[src/rtl/alu_ctrl_pkg.sv]
// alu_ctrl_pkg
//  Shared definitions for the ALU OP-word sequencer: OP field codes, a
//  helper that packs the 16-bit OP word, the named OP constants for every
//  supported step, and the sequencer state encoding.
//
//  OP word layout (MSB..LSB):
//    [15:14] N src  [13:12] Z src  [11] V load  [10:9] V src
//    [8] C load     [7:6] C src    [5:3] shift  [2] logic sel  [1:0] fn
package alu_ctrl_pkg;

  localparam int ALU_OP_W = 16;

  // Z / N sources
  localparam logic [1:0] ZN_HOLD   = 2'b00;
  localparam logic [1:0] ZN_RESULT = 2'b01;

  // Carry sources
  localparam logic [1:0] C_SRC_ADDER = 2'b00;
  localparam logic [1:0] C_SRC_SHIFT = 2'b01;
  localparam logic [1:0] C_SRC_ZERO  = 2'b10;
  localparam logic [1:0] C_SRC_ONE   = 2'b11;

  // Overflow sources
  localparam logic [1:0] V_SRC_ADDER = 2'b00;
  localparam logic [1:0] V_SRC_ZERO  = 2'b10;

  // Shifter modes
  localparam logic [2:0] SH_NONE = 3'b000;
  localparam logic [2:0] SH_ASL  = 3'b001;
  localparam logic [2:0] SH_LSR  = 3'b011;
  localparam logic [2:0] SH_ROL  = 3'b100;
  localparam logic [2:0] SH_ROR  = 3'b101;

  // fn field with logic sel = 1
  localparam logic [1:0] LOP_AND = 2'b00;
  localparam logic [1:0] LOP_ORA = 2'b01;
  localparam logic [1:0] LOP_EOR = 2'b10;

  // fn field with logic sel = 0 (adder; carry-in is the current C flag)
  localparam logic [1:0] FN_NONE         = 2'b00;
  localparam logic [1:0] ARITH_A_PLUS_FF = 2'b00;  // A + FF + C  (DEC with C=0)
  localparam logic [1:0] ARITH_A_PLUS_0  = 2'b01;  // A + 0  + C  (INC with C=1)
  localparam logic [1:0] ARITH_A_MINUS_B = 2'b10;  // A + ~B + C
  localparam logic [1:0] ARITH_A_PLUS_B  = 2'b11;  // A + B  + C

  function automatic logic [ALU_OP_W-1:0] op_word(
    input logic [1:0] n_src,
    input logic [1:0] z_src,
    input logic       v_ld,
    input logic [1:0] v_src,
    input logic       c_ld,
    input logic [1:0] c_src,
    input logic [2:0] shift,
    input logic       lsel,
    input logic [1:0] fn
  );
    return {n_src, z_src, v_ld, v_src, c_ld, c_src, shift, lsel, fn};
  endfunction

  localparam logic [ALU_OP_W-1:0] OP_NOP = '0;
  localparam logic [ALU_OP_W-1:0] OP_ORA =
    op_word(ZN_RESULT, ZN_RESULT, 1'b0, V_SRC_ADDER, 1'b0, C_SRC_ADDER, SH_NONE, 1'b1, LOP_ORA);
  localparam logic [ALU_OP_W-1:0] OP_AND =
    op_word(ZN_RESULT, ZN_RESULT, 1'b0, V_SRC_ADDER, 1'b0, C_SRC_ADDER, SH_NONE, 1'b1, LOP_AND);
  localparam logic [ALU_OP_W-1:0] OP_EOR =
    op_word(ZN_RESULT, ZN_RESULT, 1'b0, V_SRC_ADDER, 1'b0, C_SRC_ADDER, SH_NONE, 1'b1, LOP_EOR);
  localparam logic [ALU_OP_W-1:0] OP_ADC =
    op_word(ZN_RESULT, ZN_RESULT, 1'b1, V_SRC_ADDER, 1'b1, C_SRC_ADDER, SH_NONE, 1'b0, ARITH_A_PLUS_B);
  localparam logic [ALU_OP_W-1:0] OP_SBC =
    op_word(ZN_RESULT, ZN_RESULT, 1'b1, V_SRC_ADDER, 1'b1, C_SRC_ADDER, SH_NONE, 1'b0, ARITH_A_MINUS_B);
  localparam logic [ALU_OP_W-1:0] OP_CMP =
    op_word(ZN_RESULT, ZN_RESULT, 1'b0, V_SRC_ADDER, 1'b1, C_SRC_ADDER, SH_NONE, 1'b0, ARITH_A_MINUS_B);
  localparam logic [ALU_OP_W-1:0] OP_DEC =
    op_word(ZN_RESULT, ZN_RESULT, 1'b0, V_SRC_ADDER, 1'b0, C_SRC_ADDER, SH_NONE, 1'b0, ARITH_A_PLUS_FF);
  localparam logic [ALU_OP_W-1:0] OP_INC =
    op_word(ZN_RESULT, ZN_RESULT, 1'b0, V_SRC_ADDER, 1'b0, C_SRC_ADDER, SH_NONE, 1'b0, ARITH_A_PLUS_0);
  localparam logic [ALU_OP_W-1:0] OP_CLC =
    op_word(ZN_HOLD, ZN_HOLD, 1'b0, V_SRC_ADDER, 1'b1, C_SRC_ZERO, SH_NONE, 1'b0, FN_NONE);
  localparam logic [ALU_OP_W-1:0] OP_SEC =
    op_word(ZN_HOLD, ZN_HOLD, 1'b0, V_SRC_ADDER, 1'b1, C_SRC_ONE, SH_NONE, 1'b0, FN_NONE);
  localparam logic [ALU_OP_W-1:0] OP_CLV =
    op_word(ZN_HOLD, ZN_HOLD, 1'b1, V_SRC_ZERO, 1'b0, C_SRC_ADDER, SH_NONE, 1'b0, FN_NONE);
  // Shifts pass A through the shifter and AND it with B=FF.
  localparam logic [ALU_OP_W-1:0] OP_ASL =
    op_word(ZN_RESULT, ZN_RESULT, 1'b0, V_SRC_ADDER, 1'b1, C_SRC_SHIFT, SH_ASL, 1'b1, LOP_AND);
  localparam logic [ALU_OP_W-1:0] OP_ROL =
    op_word(ZN_RESULT, ZN_RESULT, 1'b0, V_SRC_ADDER, 1'b1, C_SRC_SHIFT, SH_ROL, 1'b1, LOP_AND);
  localparam logic [ALU_OP_W-1:0] OP_LSR =
    op_word(ZN_RESULT, ZN_RESULT, 1'b0, V_SRC_ADDER, 1'b1, C_SRC_SHIFT, SH_LSR, 1'b1, LOP_AND);
  localparam logic [ALU_OP_W-1:0] OP_ROR =
    op_word(ZN_RESULT, ZN_RESULT, 1'b0, V_SRC_ADDER, 1'b1, C_SRC_SHIFT, SH_ROR, 1'b1, LOP_AND);

  typedef enum logic [1:0] {
    ST_IDLE = 2'd0,
    ST_DEC  = 2'd1,
    ST_STEP = 2'd2,
    ST_FIN  = 2'd3
  } state_e;

endpackage

[src/rtl/alu_op_rom.sv]
// alu_op_rom
//  Combinational decode of (opcode, step index, saved carry) into the
//  step's ALU control word and side signals.
//  Ports:
//    opcode   in  8   latched 6502 opcode (aaa bbb cc)
//    step     in  2   step index, 0 = first OP step
//    c_saved  in  1   carry flag latched at accept (selects restore step)
//    op       out 16  OP word for this step
//    b_ff     out 1   force ALU B = FF
//    res_we   out 1   write ALU result this step
//    last     out 1   this is the final OP step
//    illegal  out 1   opcode is not ALU-class (independent of step)
module alu_op_rom
  import alu_ctrl_pkg::*;
#(
  parameter bit C_RESTORE = 1'b1
) (
  input  logic [7:0]          opcode,
  input  logic [1:0]          step,
  input  logic                c_saved,
  output logic [ALU_OP_W-1:0] op,
  output logic                b_ff,
  output logic                res_we,
  output logic                last,
  output logic                illegal
);

  logic [2:0] aaa;
  logic [2:0] bbb;
  logic [1:0] cc;

  assign aaa = opcode[7:5];
  assign bbb = opcode[4:2];
  assign cc  = opcode[1:0];

  always_comb begin
    op      = OP_NOP;
    b_ff    = 1'b0;
    res_we  = 1'b0;
    last    = 1'b1;
    illegal = 1'b0;

    if (cc == 2'b01) begin
      case (aaa)
        3'b000: begin op = OP_ORA; res_we = 1'b1; end
        3'b001: begin op = OP_AND; res_we = 1'b1; end
        3'b010: begin op = OP_EOR; res_we = 1'b1; end
        3'b011: begin op = OP_ADC; res_we = 1'b1; end
        3'b111: begin op = OP_SBC; res_we = 1'b1; end
        3'b110: begin
          // CMP: force C=1 so the subtract has no borrow-in, then compare.
          if (step == 2'd0) begin
            op   = OP_SEC;
            last = 1'b0;
          end else begin
            op = OP_CMP;
          end
        end
        default: illegal = 1'b1;  // STA / LDA
      endcase
    end else if (cc == 2'b10 && !aaa[2]) begin
      // Shift addressing modes: A, zp, abs, zp,X, abs,X
      if (bbb[0] || bbb == 3'b010) begin
        b_ff   = 1'b1;
        res_we = 1'b1;
        case (aaa[1:0])
          2'b00:   op = OP_ASL;
          2'b01:   op = OP_ROL;
          2'b10:   op = OP_LSR;
          default: op = OP_ROR;
        endcase
      end else begin
        illegal = 1'b1;
      end
    end else if (cc == 2'b10 && aaa[2:1] == 2'b11) begin
      // DEC (aaa=110) / INC (aaa=111), memory modes only.
      if (bbb[0]) begin
        case (step)
          2'd0: begin
            op   = aaa[0] ? OP_SEC : OP_CLC;
            last = 1'b0;
          end
          2'd1: begin
            op     = aaa[0] ? OP_INC : OP_DEC;
            res_we = 1'b1;
            last   = !C_RESTORE;
          end
          default: op = c_saved ? OP_SEC : OP_CLC;  // put the caller's C back
        endcase
      end else begin
        illegal = 1'b1;
      end
    end else begin
      case (opcode)
        8'h18:   op = OP_CLC;
        8'h38:   op = OP_SEC;
        8'hB8:   op = OP_CLV;
        default: illegal = 1'b1;
      endcase
    end
  end

endmodule

[src/rtl/alu_op_sequencer.sv]
// alu_op_sequencer
//  Accepts a 6502 ALU-class opcode and issues its ALU control words, one per
//  clock, between decode and the ALU. All outputs are registered.
//  Ports:
//    CLK      in   1   clock
//    RESET    in   1   synchronous active-high reset
//    START    in   1   request, accepted when BUSY=0 (IDLE or FIN)
//    OPCODE   in   8   opcode, latched on accept
//    C_IN     in   1   carry flag, latched on accept
//    OP       out  16  ALU control word (0 = NOP)
//    B_FF     out  1   force ALU B = FF this step
//    RES_WE   out  1   write ALU result this step
//    BUSY     out  1   high in DEC and STEP
//    DONE     out  1   one-cycle pulse in FIN
//    ILLEGAL  out  1   with DONE: opcode rejected, no OP issued
module alu_op_sequencer
  import alu_ctrl_pkg::*;
#(
  parameter int OP_W      = 16,
  parameter bit C_RESTORE = 1'b1
) (
  input  logic            CLK,
  input  logic            RESET,
  input  logic            START,
  input  logic [7:0]      OPCODE,
  input  logic            C_IN,
  output logic [OP_W-1:0] OP,
  output logic            B_FF,
  output logic            RES_WE,
  output logic            BUSY,
  output logic            DONE,
  output logic            ILLEGAL
);

  state_e          state_q, state_d;
  logic [1:0]      step_q, step_d;
  logic [7:0]      opcode_q, opcode_d;
  logic            c_q, c_d;
  logic            last_q, last_d;
  logic [OP_W-1:0] op_q, op_d;
  logic            b_ff_q, b_ff_d;
  logic            res_we_q, res_we_d;
  logic            busy_q, busy_d;
  logic            done_q, done_d;
  logic            illegal_q, illegal_d;

  logic [1:0]      rom_step;
  logic [OP_W-1:0] rom_op;
  logic            rom_b_ff;
  logic            rom_res_we;
  logic            rom_last;
  logic            rom_illegal;

  // The ROM is always looked up for the step about to be entered, so the
  // output registers can load its result directly.
  assign rom_step = (state_q == ST_STEP) ? step_q + 2'd1 : 2'd0;

  alu_op_rom #(
    .C_RESTORE(C_RESTORE)
  ) u_rom (
    .opcode (opcode_q),
    .step   (rom_step),
    .c_saved(c_q),
    .op     (rom_op),
    .b_ff   (rom_b_ff),
    .res_we (rom_res_we),
    .last   (rom_last),
    .illegal(rom_illegal)
  );

  always_comb begin
    state_d   = state_q;
    step_d    = step_q;
    opcode_d  = opcode_q;
    c_d       = c_q;
    last_d    = last_q;
    op_d      = '0;
    b_ff_d    = 1'b0;
    res_we_d  = 1'b0;
    busy_d    = 1'b0;
    done_d    = 1'b0;
    illegal_d = 1'b0;

    case (state_q)
      ST_IDLE, ST_FIN: begin
        if (START) begin
          state_d  = ST_DEC;
          opcode_d = OPCODE;
          c_d      = C_IN;
          busy_d   = 1'b1;
        end else begin
          state_d = ST_IDLE;
        end
      end
      ST_DEC: begin
        if (rom_illegal) begin
          state_d   = ST_FIN;
          done_d    = 1'b1;
          illegal_d = 1'b1;
        end else begin
          state_d  = ST_STEP;
          step_d   = 2'd0;
          last_d   = rom_last;
          op_d     = rom_op;
          b_ff_d   = rom_b_ff;
          res_we_d = rom_res_we;
          busy_d   = 1'b1;
        end
      end
      ST_STEP: begin
        if (last_q) begin
          state_d = ST_FIN;
          done_d  = 1'b1;
        end else begin
          step_d   = rom_step;
          last_d   = rom_last;
          op_d     = rom_op;
          b_ff_d   = rom_b_ff;
          res_we_d = rom_res_we;
          busy_d   = 1'b1;
        end
      end
      default: state_d = ST_IDLE;
    endcase
  end

  always_ff @(posedge CLK) begin
    if (RESET) begin
      state_q   <= ST_IDLE;
      step_q    <= 2'd0;
      opcode_q  <= 8'h00;
      c_q       <= 1'b0;
      last_q    <= 1'b0;
      op_q      <= '0;
      b_ff_q    <= 1'b0;
      res_we_q  <= 1'b0;
      busy_q    <= 1'b0;
      done_q    <= 1'b0;
      illegal_q <= 1'b0;
    end else begin
      state_q   <= state_d;
      step_q    <= step_d;
      opcode_q  <= opcode_d;
      c_q       <= c_d;
      last_q    <= last_d;
      op_q      <= op_d;
      b_ff_q    <= b_ff_d;
      res_we_q  <= res_we_d;
      busy_q    <= busy_d;
      done_q    <= done_d;
      illegal_q <= illegal_d;
    end
  end

  assign OP      = op_q;
  assign B_FF    = b_ff_q;
  assign RES_WE  = res_we_q;
  assign BUSY    = busy_q;
  assign DONE    = done_q;
  assign ILLEGAL = illegal_q;

endmodule

[config.mk]
export PLATFORM = ihp-sg13g2
export DESIGN_NAME = alu_op_sequencer
export DESIGN_NICKNAME = d
export VERILOG_FILES = /design/src/rtl/alu_ctrl_pkg.sv /design/src/rtl/alu_op_rom.sv /design/src/rtl/alu_op_sequencer.sv
export SDC_FILE = /design/constraint.sdc
export NUM_CORES = 1
export LEC_CHECK = 0
export ABC_AREA = 1
export BUFFER_PORTS_ARGS = -buffer_cell sg13g2_buf_4
export CORE_UTILIZATION = 35
export CTS_CLUSTER_SIZE = 4
export DETAILED_ROUTE_END_ITERATION = 8
export GPL_ROUTABILITY_DRIVEN = 0
export RECOVER_POWER = 100
export SETUP_SLACK_MARGIN = 0.3
export SLEW_MARGIN = 10
export SYNTH_ARGS = -nofsm -noshare
export SYNTH_HDL_FRONTEND = slang
export SYNTH_SLANG_ARGS = --single-unit
export TNS_END_PERCENT = 30
[constraint.sdc]
create_clock -name CLK -period 1.05 [get_ports CLK]
set_input_delay 0.315 -clock CLK [delete_from_list [all_inputs] [get_ports CLK]]
set_output_delay 0.315 -clock CLK [all_outputs]
set_load 0.03 [all_outputs]
== Word-level counts from Yosys, hierarchy flattened ==
Cells that the tools add are included.

* Equality and inequality tests: 21
* Add/sub/neg operators: 1
* Muxes and demuxes: 63
* Bitwise operators: 1
* Reduce and logical (&&, ||, !) cells: 18

{| class="wikitable"
|+ Operators by type and width
! kind !! count
|-
| two-way mux 16 bit || 7
|-
| one-hot mux 16 bit (6 select lines) || 1
|-
| one-hot mux 16 bit (2 select lines) || 2
|-
| two-way mux 1 bit || 37
|-
| one-hot mux 12 bit (3 select lines) || 1
|-
| one-hot mux 6 bit (3 select lines) || 1
|-
| two-way mux 15 bit || 1
|-
| two-way mux 7 bit || 2
|-
| equality test 2 bit, second input constant || 5
|-
| equality test 3 x 2 -> 1 bit, second input constant || 3
|-
| equality test 2 x 1 -> 1 bit, second input constant || 4
|-
| equality test 8 x 5 -> 1 bit, second input constant || 1
|-
| equality test 8 x 6 -> 1 bit, second input constant || 1
|-
| equality test 8 bit, second input constant || 1
|-
| two-way mux 2 bit || 4
|-
| one-hot mux 1 bit (2 select lines) || 4
|-
| equality test 3 bit, second input constant || 2
|-
| zero test 2 bit || 3
|-
| inequality test 2 bit, second input constant || 3
|-
| one-hot mux 2 bit (3 select lines) || 1
|-
| OR reduction 2 bit || 3
|-
| OR reduction 6 bit || 1
|-
| OR reduction 5 bit || 1
|-
| one-hot mux 2 bit (2 select lines) || 1
|-
| other kinds (12) || 14
|}

* Register bits: 35
* Output and inout port bits: 21

== Logic depth before layout (Yosys ltp) ==
Gate-level depths: netlist of the first run.

* Depth after elaboration: 11
* Gate-level depth with buffers: 11
* Gate-level depth less buffers: 10

== Modules after synthesis ==
From an unflattened synthesis of the first run, not the netlist that was laid out.

* Cells, all modules: 238
* Area total of the unflattened synthesis: 3467.3 µm²

{| class="wikitable"
|+ Modules (own cells, without submodules)
! module !! cells an instance !! times used !! area an instance (µm²) !! sequential area each (µm²)
|-
| alu_op_sequencer || 160 || 1 || 2828.6 || 1714.6
|-
| alu_op_rom || 78 || 1 || 638.7 || 0.0
|}

== Worst setup path after synthesis of the first run ==
No wires, ideal clock.

* Kind: flip-flop to flip-flop
* From: register opcode_q[6]
* To: register step_q[0]
* Required time: 0.929 ns
* Cell stages (with the launch flop): 11
* Path buffers: 1
* Arrival time: 0.838 ns
* Setup slack: 0.091 ns
* Cells stage by stage: dfrbpq_1 nand2_1 nor2_1 nand2b_2 nand2_2 nor2_1 nand3_1 buf_4 nand2_2 nand2_1 nor2b_1

* Word-level cells in the longest chain between the ends: 8
* Elaborated cells on any way between the ends: 20

{| class="wikitable"
|+ RTL lines
! element !! line !! RTL
|-
| start: declaration || alu_op_sequencer.sv:37 || <nowiki>logic [7:0] opcode_q, opcode_d;</nowiki>
|-
| start signal: assignment || alu_op_sequencer.sv:143 || <nowiki>opcode_q <= opcode_d;</nowiki>
|-
| equality test 8 x 5 -> 1 bit (tied with other cells) || alu_op_rom.sv:94 || <nowiki>case (opcode)</nowiki>
|-
| OR reduction 3 bit (no source line) || - ||
|-
| two-way mux 1 bit || alu_op_rom.sv:94 ||
|-
| two-way mux 1 bit || alu_op_rom.sv:75 || <nowiki>end else if (cc == 2'b10 && aaa[2:1] == 2'b11) begin</nowiki>
|-
| two-way mux 1 bit || alu_op_rom.sv:61 || <nowiki>end else if (cc == 2'b10 && !aaa[2]) begin</nowiki>
|-
| two-way mux 1 bit * || alu_op_rom.sv:43 || <nowiki>if (cc == 2'b01) begin</nowiki>
|-
| inequality test 2 bit (no source line) * || - ||
|-
| AND reduction 3 bit (no source line) * || - ||
|-
| end signal: assignment || alu_op_sequencer.sv:142 || <nowiki>step_q <= step_d;</nowiki>
|-
| end: declaration || alu_op_sequencer.sv:36 || <nowiki>logic [1:0] step_q, step_d;</nowiki>
|}

Every way passes the cells marked *; elsewhere a longest branch is shown, timed or not.
A chain may end at the register's enable or synchronous reset.

== Worst setup path in the final report of the first run ==
* From: register opcode_q[4]
* To: register op_q[8], in the netlist OP[8]

* Word-level cells in the longest chain between the ends: 8
* Elaborated cells on any way between the ends: 19

{| class="wikitable"
|+ RTL lines
! element !! line !! RTL
|-
| equality test 8 x 5 -> 1 bit (tied with other cells) || alu_op_rom.sv:94 ||
|-
| OR reduction 3 bit (no source line) || - ||
|-
| two-way mux 1 bit || alu_op_rom.sv:94 ||
|-
| two-way mux 1 bit || alu_op_rom.sv:75 ||
|-
| two-way mux 1 bit || alu_op_rom.sv:61 ||
|-
| two-way mux 1 bit || alu_op_rom.sv:43 ||
|-
| two-way mux 16 bit || alu_op_sequencer.sv:96 || <nowiki>if (rom_illegal) begin</nowiki>
|-
| one-hot mux 16 bit (2 select lines) * || alu_op_sequencer.sv:84 || <nowiki>case (state_q)</nowiki>
|-
| end signal: assignment || alu_op_sequencer.sv:146 || <nowiki>op_q <= op_d;</nowiki>
|-
| end: declaration || alu_op_sequencer.sv:40 || <nowiki>logic [OP_W-1:0] op_q, op_d;</nowiki>
|}

Marks and branches as above.

==> impl_metrics.ini, run 1 <==
[die]
die_w_um = 124.4
num_rows = 23
start_util_pct = 36.19
die_h_um = 124.4
ios = 33
die-area_um2 = 15460
tap_cells = 0
core-area_um2 = 7720

[sta]
worst_pin_slew_ps = 141.1
hold_viol = 0
fanout_violations = 0
setup_viol_count_final = 0
max_slew_margin_pct = 94.37
finalCritPeriodShare_pct = 97.43
clock_skew_ps = 4.690
fmax_ghz = 0.9775
slew_viol_final = 0
rsz0062_at_grt = yes
layout_setup_ws_ps = 26.97
min_period_ps = 1023

[grt]
grtUsagemetal4_pct = 0.1829
first_global_vias = 1488
grt_busiest_layer = Metal2
grt_util_metal2_pct = 13.51
grt_use_total_pct = 5.085
overflow = 0
antenna_found_initial = 0
grt_pass1_wl_um = 8568
grt_max_degree = 9
grt_use_metal3_pct = 7.457

[synth]
ys_warn_count = 1
avgSynthCellArea_um2 = 15.35
ys_seq_area_share_pct = 54.35
syn_inst = 182
synth_top_cell_area_share_pct = 54.35
yosys-top-cells-area = dfrbpq_1 (54%), nand2_1 (7.8%), a21oi_1 (6.2%)
yosysUniqueCellTypes = 27
synth_largest_area_cell = dfrbpq_1
ys_seq_elements = 31
syn_area_um2 = 2794

[place]
io_buffers = 29
pre_cts_ws_ps = 50.33
place_hpwl_um = 3679
dpl_cell_area_um2 = 3529

[route]
drt_iter0_drc = 111
ant_nets = 0
routedWlPerCell_um = 18.08
drc_errors = 0
viasPerCell = 4.789
wirelength_um = 5479
vias = 1451
drt_first_pass_iters = 4

[final_layout]
final_area_um2 = 4200
layout-drive-gt1-share_pct = 35.97
areaGrowthSynthToFinish_pct = 50.32
n_antenna_cell = 0
final_util_pct = 54.41
nets = 310

[clocking]
cts-root-buf = buf_4
cts-htree-levels = 3
clk_path_buf_depth = 2
path_clk_slew_ps = 40
cts_hold_buf = 0
tritoncts = done
cts_made_buffers = 9
clock_latency_ps = 220
cts_num_sinks = 31

[run]
cap_violations = 0

[min_path]
hold_depth = 2
hold_end = BUSY
hold_path_class = primary input to flop
hold_start = RESET

[power_and_ir_drop]
ir_drop_mv = 11.62
p_per_area_nw_per_um2 = 887.1
p_leak_uw = 0.2432

[setup_path]
rr_startpoint = opcode_q[4]
cp_max_fo = 2
cp_data_arrival_time_ps = 1130
reg2reg_slack_ps = 30
criticalPathCategory = flop to flop
rr_endpoint = OP[8]
cp-end-kind = flop
start_kind = flop
reg2regPathDepth = 10
cp.required_ps = 1150

[outcome]
status = finished, final reports clean
==> power breakdown <==
| part | total (uW) | internal (uW) | switching, uW |
|---|---|---|---|
| clock | 667 | 379 | 287 |
| combinational | 1120 | 518 | 597 |
| sequential | 1940 | 1860 | 81.3 |
| total | 3730 | 2760 | 965 |
==> through the flow <==
stage               setup TNS [ps]  instances  hold WS, ps  total power (uW)
detailed placement               0        247        300.7              2767
global placement                 0        247        297.4              2764
finish                           0        303        241.8              3726
global route                -221.1        303        222.3              3932
floorplan                        0        214        270.4              2509
CTS                              0        294        235.7              3632
==> repair_timing <==
action | in CTS | in global routing
hold endpoints to repair | 0 | 0
pin swaps | 9 | 19
setup buffers | 31 | 9
resized for setup | 23 | 61
endpoints found under the setup margin | 48 | 49
==> cell usage after synthesis <==
master	n
dfrbpq_1	31
nand2_1	30
a21oi_1	19
nor2_1	18
inv_1	16
o21ai_1	12
nand3_1	10
nor2_2	8
buf_1	6
nand2_2	5
nor2b_1	5
inv_2	4
and2_1	2
inv_4	2
nor2b_2	2
a221oi_1	1
and3_1	1
buf_2	1
buf_4	1
inv_8	1
nand2b_1	1
nand2b_2	1
nand4_1	1
nor3_1	1
nor3_2	1
tiehi	1
tielo	1
==> layer usage <==
metal | vias to the layer above | routed length [um]
Metal5 | - | 0
Metal4 | 0 | 205
Metal3 | 30 | 2252
Metal2 | 617 | 3020
Metal1 | 804 | -
==> critical path: stages (launching register included) <==
cell and delay (ps):
dfrbpq_2 200, inv_4 30, nand2_2 30, nand2_2 60
buf_1 70, buf_1 60, buf_1 70, buf_2 70
buf_2 70, a221oi_1 160, nor2_1 70
==> sequential cells by signal, indices dropped and copies added, names as in the netlist <==
register	flops
OP	12
opcode_q	8
state_q	2
step_q	2
BUSY	1
B_FF	1
DONE	1
ILLEGAL	1
RES_WE	1
c_q	1
last_q	1
==> cells in the final DEF, fill, tap and decap left out, types with 2 or more instances in the layout <==
master / Yosys / layout
nor2b_2: 2 / 5
nand3_1: 10 / 10
inv_2: 4 / 5
buf_4: 1 / 22
buf_2: 1 / 9
tiehi: 1 / 31
nor2_2: 8 / 14
dfrbpq_1: 31 / 21
buf_8: 0 / 12
dfrbpq_2: 0 / 10
inv_4: 2 / 4
inv_8: 1 / 2
a21oi_2: 0 / 10
and2_1: 2 / 2
nor2_1: 18 / 12
nor2b_1: 5 / 2
buf_1: 6 / 53
inv_1: 16 / 13
nor3_2: 1 / 2
tielo: 1 / 3
nand2_2: 5 / 13
nand2_1: 30 / 22
o21ai_1: 12 / 12
a21oi_1: 19 / 9
==> worst max-delay path by stage <==
stage / slack [ps] / depth (start not counted) / to / start
floorplan: 140 / 10 / step_q[0] / opcode_q[6]
global placement: 50 / 6 / opcode_q[0] / state_q[0]
detailed placement: 50 / 6 / opcode_q[0] / state_q[0]
CTS: 80 / 10 / step_q[1] / opcode_q[0]
global route: -40 / 10 / OP[8] / opcode_q[4]
finish: 30 / 10 / OP[8] / opcode_q[4]
==> cell families after synthesis <==
logic type / Yosys count / synth area share (%)
other cells: 2 / 0.5195
flops: 31 / 54.35
compound gates: 32 / 10.58
buf+inv: 31 / 7.987
simple gates: 86 / 26.56
==> cell type report <==
cell class	instances	area (um2)
timing repair buffer	81	894.5
fill	464	3520
multi-input combinational	118	1161
inverter	23	181.4
clock inverter	1	5.443
clock buffer	15	174.2
sequential	31	1537
tie	34	246.8
(Power assumes the default switching activity.)
==> run 2, diff against run 1 <==
--- a/config.mk
+++ b/config.mk
@@ -6,10 +6,10 @@
 export NUM_CORES = 1
 export LEC_CHECK = 0
 export ABC_AREA = 1
-export BUFFER_PORTS_ARGS = -buffer_cell sg13g2_buf_4
-export CORE_UTILIZATION = 35
+export CORE_UTILIZATION = 42
 export CTS_CLUSTER_SIZE = 4
 export DETAILED_ROUTE_END_ITERATION = 8
+export DONT_BUFFER_PORTS = 1
 export GPL_ROUTABILITY_DRIVEN = 0
 export RECOVER_POWER = 100
 export SETUP_SLACK_MARGIN = 0.3
==> impl_metrics.ini, run 2 (synthesis gave the netlist of run 1 again) <==
[die]
num_rows = 21
tap_cells = 0
die-area_um2 = 13590
die_w_um = 116.6
die_h_um = 116.6
ios = 33
start_util_pct = 43.39
core-area_um2 = 6439

[route]
wl_metal3_um = 2297
drc_errors = 0
vias = 1373
viasPerCell = 4.904
drt_first_pass_iters = 4
route.metal4.wl_um = 86
ant_nets = 0
wl_metal2_um = 2843
wirelength_um = 5227
routedWlPerCell_um = 18.67
drt_iter0_drc = 83

[grt]
grt_util_metal2_pct = 14.70
grt_busiest_layer = Metal2
grtUsagemetal4_pct = 0
antenna_found_initial = 0
grt_max_degree = 9
overflow = 0
first_global_vias = 1393
grt_use_total_pct = 5.507
grt_use_metal3_pct = 8.212
grt_pass1_wl_um = 8100

[clocking]
cts-root-buf = buf_4
cts_made_buffers = 9
cts_num_sinks = 31
path_clk_slew_ps = 40
clk_path_buf_depth = 2
cts-htree-levels = 3
clock_latency_ps = 230
tritoncts = done

[setup_path]
criticalPathCategory = flop to flop
cp.depth = 10
rr_startpoint = opcode_q[6]
crit_chain = inv_8 > nand2_2 > nor2_2 > nor2b_2 > nor2_2 > nand3_1 > buf_8 > nand2_2 > nand2_1 > nor2b_1
cpPeakStageDelay_ps = 220
reg2regPathDepth = 10
cp_slowest_cell = dfrbpq_2
cp_num_buf_inv = 2
rr_endpoint = step_q[1]
worstSetupStartpoint = opcode_q[6]
crit_end = step_q[1]
reg2reg_slack_ps = 60
cp_max_fo = 8
start_kind = flop
cp.required_ps = 1150
cp-end-kind = flop
cp_data_arrival_time_ps = 1090
worst_path_dominant_cell_family = simple AND/OR/NAND/NOR gates

[final_layout]
final_cell_mix = buf_1 (51), tiehi (31), nand2_1 (23), dfrbpq_1 (21), nor2_2 (14)
layout-drive-gt1-share_pct = 29.29
n_antenna_cell = 0
largest_reg_flops = 12
final_common_cell = buf_1
layout.cells.non_filler = 280
nets = 287
areaGrowthSynthToFinish_pct = 34.48

[sta]
timing.hold.ws_ps = 147.0
finalCritPeriodShare_pct = 94.66
fmax_ghz = 1.006
rsz0062_at_grt = yes
fanout_violations = 0
max_slew_margin_pct = 89.83
worst_pin_slew_ps = 255.0
slew_viol_final = 0
clock_skew_ps = 11.31
hold_viol = 0
min_period_ps = 994.0
setup_viol_count_final = 0

[place]
dp_cells = 219
place_hpwl_um = 3579
io_buffers = 0

[min_path]
hold_depth = 1
hold_path_class = primary input to flop

[power_and_ir_drop]
ir_drop_mv = 11.84
p_per_area_nw_per_um2 = 963.6
p_leak_uw = 0.1844

[outcome]
status = finished, final reports clean

[run]
cap_violations = 0
-- run 2: area by class of cell --
class	count	area, um2
Fill cell	366	2682
Sequential cell	31	1537
Multi-Input combinational cell	118	1127
Timing Repair Buffer	58	495.3
Tie cell	34	246.8
Clock buffer	15	174.2
Inverter	23	172.4
Clock inverter	1	5.443
-- run 2: worst min-delay path by stage --
stage	startpoint	end	slack [ps]
floorplan	c_q	c_q	270
finish	RESET	BUSY	150
detailed placement	opcode_q[3]	opcode_q[3]	300
global route	RESET	BUSY	120
global placement	opcode_q[4]	opcode_q[4]	300
CTS	RESET	BUSY	140
-- run 2: power by group --
group / switching [uW] / internal [uW]
sequential: 129 / 1860
clock: 294 / 380
combinational: 511 / 443
-- run 2: metal layers --
layer	part of all wire (%)	up-vias
Metal5	0	-
Metal2	54	592
Metal4	1.6	0
Metal3	44	21
Metal1	-	760
-- run 2: per-stage QoR --
stage               worst slack [ps]  cell area, um2  total power (uW)  setup TNS (ps)  utilization [%]
CTS                            89.19            3569              3505               0            55.42
finish                         56.04            3758              3621               0            58.35
global route                  -14.11            3758              3820          -57.12            58.35
detailed placement             52.98            3097              2679               0            48.10
floorplan                      144.4            3050              2509               0                -
global placement               69.84            3097              2672               0            48.10
-- run 2: timing repair --
| item | CTS | global route |
|---|---|---|
| setup endpoints to repair | 48 | 48 |
| setup buffers | 33 | 12 |
| pin swaps | 4 | 19 |
| hold buffers | 0 | 0 |
| resized for setup | 16 | 44 |
